## src/rtl/cpu_pkg.sv

```systemverilog
// Shared CPU definitions: opcode values, sequencer states, strobe bundle.
package cpu_pkg;

  localparam logic [4:0] OP_LD   = 5'b00000;
  localparam logic [4:0] OP_LDI  = 5'b00001;
  localparam logic [4:0] OP_ST   = 5'b00010;
  localparam logic [4:0] OP_ADD  = 5'b00011;
  localparam logic [4:0] OP_SUB  = 5'b00100;
  localparam logic [4:0] OP_AND  = 5'b00101;
  localparam logic [4:0] OP_OR   = 5'b00110;
  localparam logic [4:0] OP_ADDI = 5'b01100;
  localparam logic [4:0] OP_IN   = 5'b10110;
  localparam logic [4:0] OP_OUT  = 5'b10111;
  localparam logic [4:0] OP_MFHI = 5'b11000;
  localparam logic [4:0] OP_MFLO = 5'b11001;
  localparam logic [4:0] OP_NOP  = 5'b11010;
  localparam logic [4:0] OP_HALT = 5'b11011;

  typedef enum logic [3:0] {
    RST, T0, T1, T2, T3, T4, T5, T6, T7, HALT
  } state_t;

  // Every datapath control strobe, one bit each.
  typedef struct packed {
    logic PCout, PCin, IncPC;
    logic MARin, MDRin, MDRout, Read, RAMin;
    logic IRin, Yin, ZLowIn, ZHighIn, ZLowout, ZHighout;
    logic HIin, LOin, HIout, LOout;
    logic GRA, GRB, GRC, BAout, Rin, Rout, Cout;
    logic InPortOut, OutPortIn, CONin;
    logic ADDsel;
  } strobes_t;

  function automatic logic is_mem(input logic [4:0] op);
    return (op == OP_LD) || (op == OP_ST);
  endfunction

  function automatic logic is_imm(input logic [4:0] op);
    return (op == OP_LDI) || (op == OP_ADDI);
  endfunction

  function automatic logic is_alu(input logic [4:0] op);
    return (op == OP_ADD) || (op == OP_SUB) || (op == OP_AND) || (op == OP_OR);
  endfunction

  function automatic logic is_single(input logic [4:0] op);
    return (op == OP_IN) || (op == OP_OUT) || (op == OP_MFHI) || (op == OP_MFLO);
  endfunction

  function automatic logic has_execute(input logic [4:0] op);
    return is_mem(op) || is_imm(op) || is_alu(op) || is_single(op);
  endfunction

endpackage

```

## src/rtl/control_sequencer_step_decoder.sv

```systemverilog
// Combinational map from (state, opcode) to the datapath strobe bundle.
module step_decoder
  import cpu_pkg::*;
(
  input  state_t     state,
  input  logic [4:0] opcode,
  output strobes_t   strobes
);

  // Decode the strobes for the current step; anything not named stays 0.
  always_comb begin
    strobes = '0;
    case (state)
      T0: begin
        strobes.PCout  = 1'b1;
        strobes.MARin  = 1'b1;
        strobes.IncPC  = 1'b1;
        strobes.ZLowIn = 1'b1;
      end
      T1: begin
        strobes.ZLowout = 1'b1;
        strobes.PCin    = 1'b1;
        strobes.Read    = 1'b1;
        strobes.MDRin   = 1'b1;
      end
      T2: begin
        strobes.MDRout = 1'b1;
        strobes.IRin   = 1'b1;
      end
      T3: begin
        if (is_mem(opcode) || (opcode == OP_LDI)) begin
          strobes.GRB   = 1'b1;
          strobes.BAout = 1'b1;
          strobes.Yin   = 1'b1;
        end else if ((opcode == OP_ADDI) || is_alu(opcode)) begin
          strobes.GRB  = 1'b1;
          strobes.Rout = 1'b1;
          strobes.Yin  = 1'b1;
        end else if (opcode == OP_IN) begin
          strobes.InPortOut = 1'b1;
          strobes.GRA       = 1'b1;
          strobes.Rin       = 1'b1;
        end else if (opcode == OP_OUT) begin
          strobes.GRA       = 1'b1;
          strobes.Rout      = 1'b1;
          strobes.OutPortIn = 1'b1;
        end else if (opcode == OP_MFHI) begin
          strobes.HIout = 1'b1;
          strobes.GRA   = 1'b1;
          strobes.Rin   = 1'b1;
        end else if (opcode == OP_MFLO) begin
          strobes.LOout = 1'b1;
          strobes.GRA   = 1'b1;
          strobes.Rin   = 1'b1;
        end
      end
      T4: begin
        if (is_mem(opcode) || is_imm(opcode)) begin
          strobes.Cout   = 1'b1;
          strobes.ADDsel = 1'b1;
          strobes.ZLowIn = 1'b1;
        end else if (is_alu(opcode)) begin
          strobes.GRC    = 1'b1;
          strobes.Rout   = 1'b1;
          strobes.ZLowIn = 1'b1;
        end
      end
      T5: begin
        if (is_mem(opcode)) begin
          strobes.ZLowout = 1'b1;
          strobes.MARin   = 1'b1;
        end else if (is_imm(opcode) || is_alu(opcode)) begin
          strobes.ZLowout = 1'b1;
          strobes.GRA     = 1'b1;
          strobes.Rin     = 1'b1;
        end
      end
      T6: begin
        if (opcode == OP_LD) begin
          strobes.Read  = 1'b1;
          strobes.MDRin = 1'b1;
        end else if (opcode == OP_ST) begin
          strobes.GRA   = 1'b1;
          strobes.Rout  = 1'b1;
          strobes.MDRin = 1'b1;
        end
      end
      T7: begin
        if (opcode == OP_LD) begin
          strobes.MDRout = 1'b1;
          strobes.GRA    = 1'b1;
          strobes.Rin    = 1'b1;
        end else if (opcode == OP_ST) begin
          strobes.RAMin = 1'b1;
        end
      end
      default: strobes = '0;
    endcase
  end

endmodule

```

## src/rtl/control_sequencer.sv

```systemverilog
// Hardwired control unit: steps fetch/execute and drives datapath strobes.
module control_sequencer
  import cpu_pkg::*;
#(
  parameter int OPW = 5
) (
  input  logic           Clock,
  input  logic           Clear,
  input  logic [OPW-1:0] opcode,
  input  logic           mem_rdy,
  input  logic           Stop,
  output logic           PCout, PCin, IncPC,
  output logic           MARin, MDRin, MDRout, Read, RAMin,
  output logic           IRin, Yin, ZLowIn, ZHighIn, ZLowout, ZHighout,
  output logic           HIin, LOin, HIout, LOout,
  output logic           GRA, GRB, GRC, BAout, Rin, Rout, Cout,
  output logic           InPortOut, OutPortIn, CONin,
  output logic           ADDsel,
  output logic           Run
);

  state_t     state;
  logic [4:0] op;
  strobes_t   strobes;
  state_t     done_state;

  // The opcode field is the top five bits of whatever width is presented.
  assign op = opcode[OPW-1 -: 5];

  // Where an instruction goes after its final step.
  assign done_state = Stop ? HALT : T0;

  // Step sequencing; memory steps wait on mem_rdy, HALT holds until Clear.
  always_ff @(posedge Clock) begin
    if (!Clear) begin
      state <= RST;
    end else begin
      case (state)
        RST: state <= T0;
        T0:  state <= T1;
        T1:  state <= mem_rdy ? T2 : T1;
        T2: begin
          if (op == OP_HALT)        state <= HALT;
          else if (has_execute(op)) state <= T3;
          else                      state <= done_state;
        end
        T3:  state <= (is_mem(op) || is_imm(op) || is_alu(op)) ? T4 : done_state;
        T4:  state <= T5;
        T5:  state <= is_mem(op) ? T6 : done_state;
        T6: begin
          if (op == OP_LD)      state <= mem_rdy ? T7 : T6;
          else if (op == OP_ST) state <= T7;
          else                  state <= done_state;
        end
        T7: begin
          if (op == OP_ST) state <= mem_rdy ? done_state : T7;
          else             state <= done_state;
        end
        HALT:    state <= HALT;
        default: state <= RST;
      endcase
    end
  end

  step_decoder u_step_decoder (
    .state   (state),
    .opcode  (op),
    .strobes (strobes)
  );

  // Fan the strobe bundle out to the individual datapath controls.
  always_comb begin
    PCout     = strobes.PCout;
    PCin      = strobes.PCin;
    IncPC     = strobes.IncPC;
    MARin     = strobes.MARin;
    MDRin     = strobes.MDRin;
    MDRout    = strobes.MDRout;
    Read      = strobes.Read;
    RAMin     = strobes.RAMin;
    IRin      = strobes.IRin;
    Yin       = strobes.Yin;
    ZLowIn    = strobes.ZLowIn;
    ZHighIn   = strobes.ZHighIn;
    ZLowout   = strobes.ZLowout;
    ZHighout  = strobes.ZHighout;
    HIin      = strobes.HIin;
    LOin      = strobes.LOin;
    HIout     = strobes.HIout;
    LOout     = strobes.LOout;
    GRA       = strobes.GRA;
    GRB       = strobes.GRB;
    GRC       = strobes.GRC;
    BAout     = strobes.BAout;
    Rin       = strobes.Rin;
    Rout      = strobes.Rout;
    Cout      = strobes.Cout;
    InPortOut = strobes.InPortOut;
    OutPortIn = strobes.OutPortIn;
    CONin     = strobes.CONin;
    ADDsel    = strobes.ADDsel;
    Run       = (state != RST) && (state != HALT);
  end

endmodule

```

## config.mk

```make
export PLATFORM = ihp-sg13g2
export DESIGN_NAME = control_sequencer
export DESIGN_NICKNAME = d
export VERILOG_FILES = /design/src/rtl/cpu_pkg.sv /design/src/rtl/control_sequencer_step_decoder.sv /design/src/rtl/control_sequencer.sv
export SDC_FILE = /design/constraint.sdc
export NUM_CORES = 1
export LEC_CHECK = 0
export ABC_CLOCK_PERIOD_IN_PS = 1000
export BUFFER_PORTS_ARGS = -buffer_cell sg13g2_buf_1
export CAP_MARGIN = 15
export CORE_AREA = 18 18 81 84
export CTS_CLUSTER_SIZE = 4
export DETAILED_ROUTE_END_ITERATION = 16
export DIE_AREA = 0 0 99 102
export PLACE_DENSITY = 0.8
export SYNTH_ARGS = -nofsm -noshare
export SYNTH_HDL_FRONTEND = slang
export SYNTH_HIERARCHICAL = 1
export SYNTH_SLANG_ARGS = --single-unit
```

## constraint.sdc

```tcl
create_clock -name Clock -period 1 [get_ports Clock]
set_clock_uncertainty 0.05 [all_clocks]
set_input_delay 0.2 -clock Clock [delete_from_list [all_inputs] [get_ports Clock]]
set_output_delay 0.2 -clock Clock [all_outputs]
set_load 0.1 [all_outputs]
```

==> results of run 1 <==
==> where the power goes <==
| part | switching [mW] | internal (mW) |
|---|---|---|
| sequential | 0.0188 | 0.240 |
| clock | 0.0541 | 0.0588 |
| combinational | 0.578 | 0.428 |
| total | 0.651 | 0.727 |
==> path summary, 6_finish.rpt <==
kind                             from  cells after the start                  end  slack [ns]
hold / removal                  Clear                      3  state[2]$_SDFF_PN0_        0.19
hold reg to reg   state[3]$_SDFF_PN0_                      4  state[0]$_SDFF_PN0_        0.50
setup / recovery  state[2]$_SDFF_PN0_                      6                MDRin       -0.41
setup reg to reg  state[2]$_SDFF_PN0_                      8  state[0]$_SDFF_PN0_       -0.21
==> critical path, cell delays in order, from the launching register on <==
cell	delay, ns
dfrbpq_2	0.22
nor2b_2	0.14
and2_2	0.15
buf_1	0.08
nand2b_1	0.07
o21ai_1	0.18
buf_8	0.16
==> cells in the mapped netlist, drive strengths merged, types with 2 or more instances <==
master / count / area [sq um]
buf: 13 / 198
nand2: 13 / 98.0
nor2: 13 / 102
nor2b: 13 / 122
o21ai: 13 / 118
inv: 11 / 59.9
nor3: 10 / 112
a21oi: 9 / 92.5
nand2b: 9 / 87.1
nand3b: 8 / 102
nand4: 5 / 54.4
a22oi: 4 / 43.4
and2: 4 / 36.3
dfrbpq: 4 / 196
nand3: 4 / 36.3
nor4: 4 / 76.2
or2: 4 / 38.1
a21o: 3 / 38.1
and3: 3 / 38.1
mux2: 2 / 38.1
==> layer usage <==
metal   GRT usage  vias up  wire, um
Metal1          -      755         -
Metal2      0.269      829      4070
Metal3      0.117      194      3010
Metal4     0.0169        0      1380
Metal5          0        -         0
==> stage by stage <==
stage               setup WS [ns]  setup TNS, ns
detailed placement         -0.322          -5.66
floorplan                  -0.883          -7.19
global placement           -0.259          -4.79
CTS                        -0.316          -5.50
global route               -0.468         -10.29
finish                     -0.411          -8.69
==> timing repair <==
action | 4_1_cts | 5_1_grt
endpoints found under the setup margin | 29 | 29
setup buffers | 19 | 9
gates resized for setup | 47 | 29
pin swaps | 18 | 15
==> layout make-up <==
type | instances | area share
timing repair buffer | 119 | 0.517
multi-input combinational | 124 | 0.377
sequential | 4 | 0.0552
inverter | 11 | 0.0256
tie | 9 | 0.0177
clock buffer | 3 | 0.00739
==> cells by family (layout without fill, tap and decap cells) <==
kind of cell,count (synthesis),in the layout,synth area share
AO/OA/AOI/OAI,29,29,0.167
AND/OR/NAND/NOR,92,92,0.534
multiplexers,2,2,0.0219
flip-flops,4,4,0.112
XOR/XNOR,1,1,0.00833
other,2,9,0.00833
buffers and inverters,24,133,0.148
==> results.json, run 1 <==
{
  "status": "complete, but fails checks",
  "violations": "setup timing",
  "dr.pass1.iters": 4,
  "tritoncts": "done",
  "endpoint_kind": "output pin",
  "arrival_ns": 1.16,
  "die_h_um": 102,
  "worst_slack_ns": -0.411,
  "period_minus_slack_ns": 1.41,
  "timing.final.crit_share": 1.41,
  "antenna_found_initial": 0,
  "nWellTaps": 0,
  "crit_path_start_kind": "flip-flop",
  "min_path_type": "in -> reg",
  "grtUsageTotal": 0.0964,
  "fp.coreArea_sq_um": 4010,
  "cts_buffer_depth": 2,
  "regArea_sq_um": 203,
  "overflow": 0,
  "drive_gt1_frac": 0.456,
  "drv_fanout": 0,
  "grt_pass1_wl_um": 10700,
  "whs_ns": 0.185,
  "die-area_sq_um": 10100,
  "cts_hold_buf": 0,
  "synth.cell_area_sq_um": 1740,
  "cts_sinks": 4,
  "yosysSeqAreaShare": 0.112,
  "grt_pass1_vias": 1512,
  "peakVddDrop_mv": 2.56,
  "h-tree-depth": 1,
  "dpl_cell_area_sq_um": 2860,
  "finalNetCount": 281,
  "syn_inst": 154,
  "grt_max_degree": 9,
  "design_area_sq_um": 3680,
  "finalSetupViolations": 29,
  "fill_cells": 89,
  "yosys_most_used_dff": "dfrbpq_1",
  "p_leak_nw": 84.1,
  "start_util": 0.435,
  "via_per_inst": 6.59,
  "rows": 17,
  "clk_latency_ns": 0.15,
  "final_cell_mix": "51 x buf_1, 31 x buf_8, 22 x buf_2, 13 x o21ai_1, 12 x buf_16",
  "required_ns": 0.75,
  "placed_cells_incl_taps": 243,
  "vias": 1778,
  "routed_wl_um": 8460,
  "place.gp.congestion": 0.493,
  "synth_cell_types": 36,
  "top_regs": "state: 4 flops",
  "p_total_mw": 1.38,
  "slew-limit-headroom": 0.922,
  "drc": 0,
  "slew_violations": 0,
  "post-route-util": 0.918,
  "fmax_mhz": 709,
  "die_w_um": 99,
  "num_antenna_cells": 0,
  "cap_violations": 0,
  "hold_viol": 0,
  "layout_commonest_cell": "buf_1",
  "critPathKind": "reg -> out",
  "rsz0062_at_grt": "yes",
  "multi_input_area_sq_um": 1390,
  "largest_register_ffs": 4,
  "yosysWarnings": 4,
  "cts_made_buffers": 3,
  "power_density_nw_per_um2": 374,
  "worstMarginPinSlew_ns": 0.195,
  "ios": 39,
  "crit_fanout": 3,
  "io_buffers": 33,
  "final_cells": 270,
  "wire_per_inst_um": 31.3,
  "ys_ff_latch": 4,
  "syn_area_per_cell_sq_um": 11.3,
  "area_delta_synth_final_pct": 111,
  "clkTransAtPathRegs_ns": 0.04,
  "largest_register": "state",
  "clockRootBuffer": "buf_2",
  "dpl.hpwl_um": 4320,
  "postRouteAntennaNets": 0,
  "drt_first_iter_violations": 212
}
(Power assumes the default switching activity.)
==> run 2, diff against run 1 <==
--- a/config.mk
+++ b/config.mk
@@ -12,7 +12,8 @@
 export CTS_CLUSTER_SIZE = 4
 export DETAILED_ROUTE_END_ITERATION = 16
 export DIE_AREA = 0 0 99 102
-export PLACE_DENSITY = 0.8
+export PLACE_DENSITY = 0.73
+export SKIP_CTS_REPAIR_TIMING = 1
 export SYNTH_ARGS = -nofsm -noshare
 export SYNTH_HDL_FRONTEND = slang
 export SYNTH_HIERARCHICAL = 1
==> run 2 against run 1 <==
The run still ends with setup timing unresolved. Utilization fell by 7.1 points. Routed wire length fell by 12%. Sequential power barely moved. Flip-flop and latch count did not move. First-iteration DRC count fell by 21%. Combinational power fell by 7%. Sequential share of layout area rose by 0.47 points. Register-to-register slack improved by 0.08 ns. Power fell by 4.3%. Largest cell class unchanged.
==> results.json, run 2 (same netlist as run 1, synthesis figures left out) <==
{
  "p_int_uw": 689,
  "grtUsageTotal": 0.0762,
  "postRouteAntennaNets": 0,
  "timing.final.crit_share": 1.41,
  "clkTransAtPathRegs_ns": 0.05,
  "clkPwrFrac": 0.088,
  "slowest_delay_ns": 0.21,
  "finalSetupViolations": 28,
  "critPathKind": "reg -> out",
  "ios": 39,
  "rows": 17,
  "power.share.combinational": 0.716,
  "endpoint_kind": "output pin",
  "place.gp.congestion": 0.485,
  "rsz0062_at_grt": "yes",
  "drv_fanout": 0,
  "tritoncts": "done",
  "period_minus_slack_ns": 1.41,
  "crit_path_start_kind": "flip-flop",
  "r2r_cells": 8,
  "power_density_nw_per_um2": 388,
  "grt_pass1_vias": 1353,
  "p_sw_uw": 629,
  "hold_viol": 0,
  "routed_wl_um": 7440,
  "drive_gt1_frac": 0.410,
  "slew_violations": 0,
  "via_per_inst": 6.66,
  "cts_made_buffers": 3,
  "required_ns": 0.75,
  "p_total_mw": 1.32,
  "area_delta_synth_final_pct": 94.7,
  "status": "complete, but fails checks",
  "largest_register_ffs": 4,
  "dpl.hpwl_um": 4730,
  "h-tree-depth": 1,
  "cts_buffer_depth": 2,
  "worst_slack_ns": -0.414,
  "min_path_cells": 3,
  "final_cell_mix": "48 x buf_1, 26 x buf_2, 23 x buf_8, 13 x o21ai_1, 10 x buf_16",
  "vias": 1737,
  "cts_sinks": 4,
  "fmax_mhz": 707,
  "dr.pass1.iters": 5,
  "min_path_type": "in -> reg",
  "die_h_um": 102,
  "arrival_ns": 1.16,
  "worstMarginPinSlew_ns": 0.208,
  "finalNetCount": 272,
  "post-route-util": 0.847,
  "peakVddDrop_mv": 5.16,
  "p_sw_frac": 0.477,
  "die-area_sq_um": 10100,
  "overflow": 0,
  "io_buffers": 33,
  "grt_pass1_wl_um": 8670,
  "p_leak_nw": 89.3,
  "drc": 0,
  "clk_latency_ns": 0.16,
  "grt_max_degree": 9,
  "clockRootBuffer": "buf_2",
  "slowest_stage": "dfrbpq_2",
  "num_antenna_cells": 0,
  "slew-limit-headroom": 0.917,
  "largest_register": "state",
  "layout_commonest_cell": "buf_1",
  "top_regs": "state: 4 flops",
  "die_w_um": 99,
  "fp.coreArea_sq_um": 4010,
  "pwr-share-seq": 0.196,
  "violations": "setup timing",
  "drt_first_iter_violations": 168,
  "antenna_found_initial": 0,
  "crit_fanout": 6,
  "path_cells": "nand2b_2 -> nor3_1 -> o21ai_1 -> nand2b_1 -> buf_4 -> buf_8",
  "start_util": 0.435,
  "nWellTaps": 0,
  "cap_violations": 0,
  "wire_per_inst_um": 28.5
}
-- run 2: changes by cell type in the layout (fill, tap and decap cells not counted), sizes merged --
cell and delta:
buf -9
-- run 2: worst paths after layout --
check	slack (ns)	start	endpoint
setup / recovery	-0.41	state[3]$_SDFF_PN0_	Yin
hold / removal	0.19	Clear	state[0]$_SDFF_PN0_
setup reg to reg	-0.13	state[2]$_SDFF_PN0_	state[3]$_SDFF_PN0_
hold reg to reg	0.41	state[3]$_SDFF_PN0_	state[0]$_SDFF_PN0_
-- run 2: final cells by class --
| type | instances | area, sq um |
|---|---|---|
| repair buffers | 110 | 1640 |
| multi-input cells | 124 | 1360 |
| fillers | 126 | 615 |
| flip-flops and latches | 4 | 203 |
| inverters | 11 | 103 |
| tie cells | 9 | 65.3 |
| clock buffers | 3 | 27.2 |
-- run 2: power by group through the flow --
stage          combinational, mW  clock [mW]  sequential [mW]
6_report                   0.944       0.116            0.258
5_1_grt                    0.981       0.129            0.260
4_1_cts                    0.801       0.106            0.258
3_5_place_dp               0.799           0            0.260
3_3_place_gp               0.777           0            0.258
2_1_floorplan              0.540           0            0.265
-- run 2: stage by stage --
| step | cells | hold WS [ns] | cell area (sq um) | setup slack [ns] | TNS [ns] |
|---|---|---|---|---|---|
| 3_3_place_gp | 245 | 0.344 | 2860 | -0.242 | -4.83 |
| 4_1_cts | 248 | 0.200 | 2880 | -0.371 | -6.65 |
| 3_5_place_dp | 245 | 0.352 | 2860 | -0.360 | -5.99 |
| 6_report | 261 | 0.193 | 3390 | -0.414 | -7.61 |
| 2_1_floorplan | 161 | 0.254 | 2000 | -0.883 | -7.19 |
| 5_1_grt | 261 | 0.216 | 3390 | -0.481 | -9.47 |
-- run 2: per-layer routing --
| metal | global-route usage | vias up | routed length, um |
|---|---|---|---|
| Metal5 | 0 | - | 28 |
| Metal4 | 0.00141 | 6 | 1220 |
| Metal1 | - | 735 | - |
| Metal2 | 0.215 | 793 | 3570 |
| Metal3 | 0.101 | 203 | 2620 |
-- run 2: critical path, delay by kind of cell (launching register included) --
family,cells,cell delay [ns]
AOI/OAI and AO/OA,1,0.12
buffers and inverters,2,0.23
DFF,1,0.21
and+or+nand+nor,3,0.45
==> run 3, diff against run 2 <==
--- a/config.mk
+++ b/config.mk
@@ -5,6 +5,7 @@
 export SDC_FILE = /design/constraint.sdc
 export NUM_CORES = 1
 export LEC_CHECK = 0
+export ABC_AREA = 1
 export ABC_CLOCK_PERIOD_IN_PS = 1000
 export BUFFER_PORTS_ARGS = -buffer_cell sg13g2_buf_1
 export CAP_MARGIN = 15
@@ -12,7 +13,7 @@
 export CTS_CLUSTER_SIZE = 4
 export DETAILED_ROUTE_END_ITERATION = 16
 export DIE_AREA = 0 0 99 102
-export PLACE_DENSITY = 0.73
+export PLACE_DENSITY = 0.68
 export SKIP_CTS_REPAIR_TIMING = 1
 export SYNTH_ARGS = -nofsm -noshare
 export SYNTH_HDL_FRONTEND = slang
==> run 3 against run 2 <==
The run still ends with setup timing unresolved. Fmax is 9.5% higher. Sequential share of layout area grew 0.36 points. Flip-flop and latch count unchanged. Hold slack gained 0.039 ns. Highest routed layer unchanged.
==> results.json, run 3 <==
{
  "synth_commonest_cells": "35 x nand2_1, 18 x inv_1, 16 x nor2_1",
  "yosysWarnings": 4,
  "cts_sinks": 4,
  "layout_commonest_cell": "buf_1",
  "die_h_um": 102,
  "largest_register": "state",
  "synth_comb_area_leader": "simple AND/OR/NAND/NOR gates",
  "path_buf_inv": 2,
  "tritoncts": "done",
  "io_buffers": 33,
  "drv_fanout": 0,
  "endpoint_kind": "output pin",
  "synth_compound_area_frac": 0.0916,
  "drive_gt1_frac": 0.440,
  "grtUsageTotal": 0.0663,
  "fill_cells": 168,
  "die-area_sq_um": 10100,
  "dr.pass1.iters": 4,
  "hold_start": "Clear",
  "placed_cells_incl_taps": 257,
  "status": "complete, but fails checks",
  "fmax_mhz": 774,
  "antenna_found_initial": 0,
  "rsz0062_at_grt": "yes",
  "rrSetupSlack_ns": -0.18,
  "clkTransAtPathRegs_ns": 0.03,
  "critPathKind": "reg -> out",
  "p_leak_nw": 91.1,
  "crit_path_start_kind": "flip-flop",
  "h-tree-depth": 1,
  "top_regs": "state: 4 flops",
  "violations": "setup timing",
  "die_w_um": 99,
  "yosys.area.top_type": "nand2_1",
  "cts_buffer_depth": 2,
  "final_cell_mix": "55 x buf_1, 27 x nand2_1, 27 x buf_8, 18 x nand2_2, 18 x buf_2",
  "routed_wl_um": 5410,
  "ys_ff_latch": 4,
  "wire_per_inst_um": 20.2,
  "cap_violations": 0,
  "final_cells": 268,
  "slew_violations": 0,
  "syn_area_per_cell_sq_um": 9.71,
  "fin_setup_tns_ns": -6.08,
  "slowest_delay_ns": 0.22,
  "arrival_ns": 1.04,
  "required_ns": 0.75,
  "ios": 39,
  "period_minus_slack_ns": 1.29,
  "slowest_stage": "dfrbpq_2",
  "drc": 0,
  "rows": 17,
  "via_per_inst": 5.35,
  "dpl.hpwl_um": 4250,
  "clockRootBuffer": "buf_2",
  "synth_cell_types": 26,
  "post-synth-top-count-cell": "nand2_1",
  "power_density_nw_per_um2": 503,
  "synthTopCellsByArea": "nand2_1 16%, dfrbpq_1 13%, nor2_1 7.4%, nand2_2 7.0%, nand3_1 6.4%",
  "grt_pass1_wl_um": 7730,
  "synth.cell_area_sq_um": 1560,
  "start_util": 0.390,
  "vias": 1435,
  "grt_max_degree": 8,
  "grt_pass1_vias": 1343,
  "worst_slack_ns": -0.291,
  "crit_fanout": 4,
  "peakVddDrop_mv": 6.17,
  "drt_first_iter_violations": 155,
  "r2r-start": "state[1]$_SDFF_PN0_",
  "dpl_worst_slack_ns": -0.264,
  "min_path_type": "in -> reg",
  "path_cells": "inv_8 -> nand2_2 -> nor2_2 -> nand3_1 -> nand2_1 -> nor2_2 -> nand3_1 -> buf_8",
  "place.gp.congestion": 0.475,
  "yosys_most_used_dff": "dfrbpq_1",
  "synthXorXnorAreaFrac": 0,
  "finalSetupViolations": 29,
  "cpLargestDelayFamily": "simple AND/OR/NAND/NOR gates",
  "finalNetCount": 279,
  "cts_made_buffers": 3,
  "yosysSeqAreaShare": 0.125,
  "slew-limit-headroom": 0.931,
  "synthSimpleGateAreaFrac": 0.628,
  "num_antenna_cells": 0,
  "area_delta_synth_final_pct": 105,
  "post-route-util": 0.799,
  "timing.final.crit_share": 1.29,
  "overflow": 0,
  "p_total_mw": 1.61,
  "synthMuxAreaShare": 0,
  "postRouteAntennaNets": 0,
  "clk_latency_ns": 0.14,
  "syn_inst": 161,
  "nWellTaps": 0,
  "worstMarginPinSlew_ns": 0.173,
  "fp.coreArea_sq_um": 4010,
  "crit_start": "state[1]$_SDFF_PN0_",
  "hold_viol": 0,
  "largest_register_ffs": 4,
  "yosysTopAreaCellShare": 0.162
}
==> run 3: changes by cell type in the layout (fill, tap and decap cells not counted), moves of 6 or more <==
cell      change
o21ai_1       -8
nand3b_1      -7
nand2_2      +13
nand3_1       +7
buf_1         +7
buf_16        -6
nand2_1      +19
buf_2         -8
==> run 3: cell type report <==
| class | count | area [sq um] | share of cell area |
|---|---|---|---|
| clock buffer | 3 | 27.2 | 0.00849 |
| multi-input combinational | 123 | 1290 | 0.401 |
| inverter | 24 | 210 | 0.0657 |
| sequential | 4 | 203 | 0.0634 |
| timing repair buffer | 105 | 1410 | 0.441 |
| tie | 9 | 65.3 | 0.0204 |
==> run 3: worst reg2reg max path: stages, from the launching register on <==
cell and delay [ns]:
dfrbpq_2 0.23, buf_1 0.11, buf_8 0.08, buf_1 0.09
nor2_1 0.06, a21oi_2 0.10, buf_1 0.09, nand2_2 0.05
nor4_2 0.10, a21oi_2 0.08
==> run 3: power by group <==
group          internal, mW  total (mW)  switching (mW)
combinational         0.489        1.23           0.741
clock                0.0585       0.100          0.0417
sequential            0.253       0.279          0.0268
==> run 3: path summary, 6_finish.rpt <==
check	end	depth (start not counted)
worst max-delay path	GRA	8
worst min register to register	state[2]$_SDFF_PN0_	4
worst max register to register	state[0]$_SDFF_PN0_	9
worst min-delay path	state[2]$_SDFF_PN0_	3
==> run 3: logic make-up (layout without fill, tap and decap cells) <==
| kind of cell | count (synthesis) | count (layout) |
|---|---|---|
| flip-flops | 4 | 4 |
| other | 2 | 9 |
| AND/OR/NAND/NOR | 108 | 108 |
| buffers and inverters | 32 | 132 |
| AO/OA/AOI/OAI | 15 | 15 |
==> run 3: metrics by stage <==
step	hold slack, ns	cell area [sq um]
after floorplan	0.257	1790
after detailed placement	0.362	2800
after global placement	0.362	2800
final	0.233	3200
after CTS	0.215	2830
after global routing	0.236	3200
==> run 3: per-layer routing <==
metal	wire, um	global-route usage	up-vias
Metal2	3050	0.192	629
Metal5	5	0	-
Metal3	1860	0.0818	80
Metal4	494	0.00329	2
Metal1	-	-	724
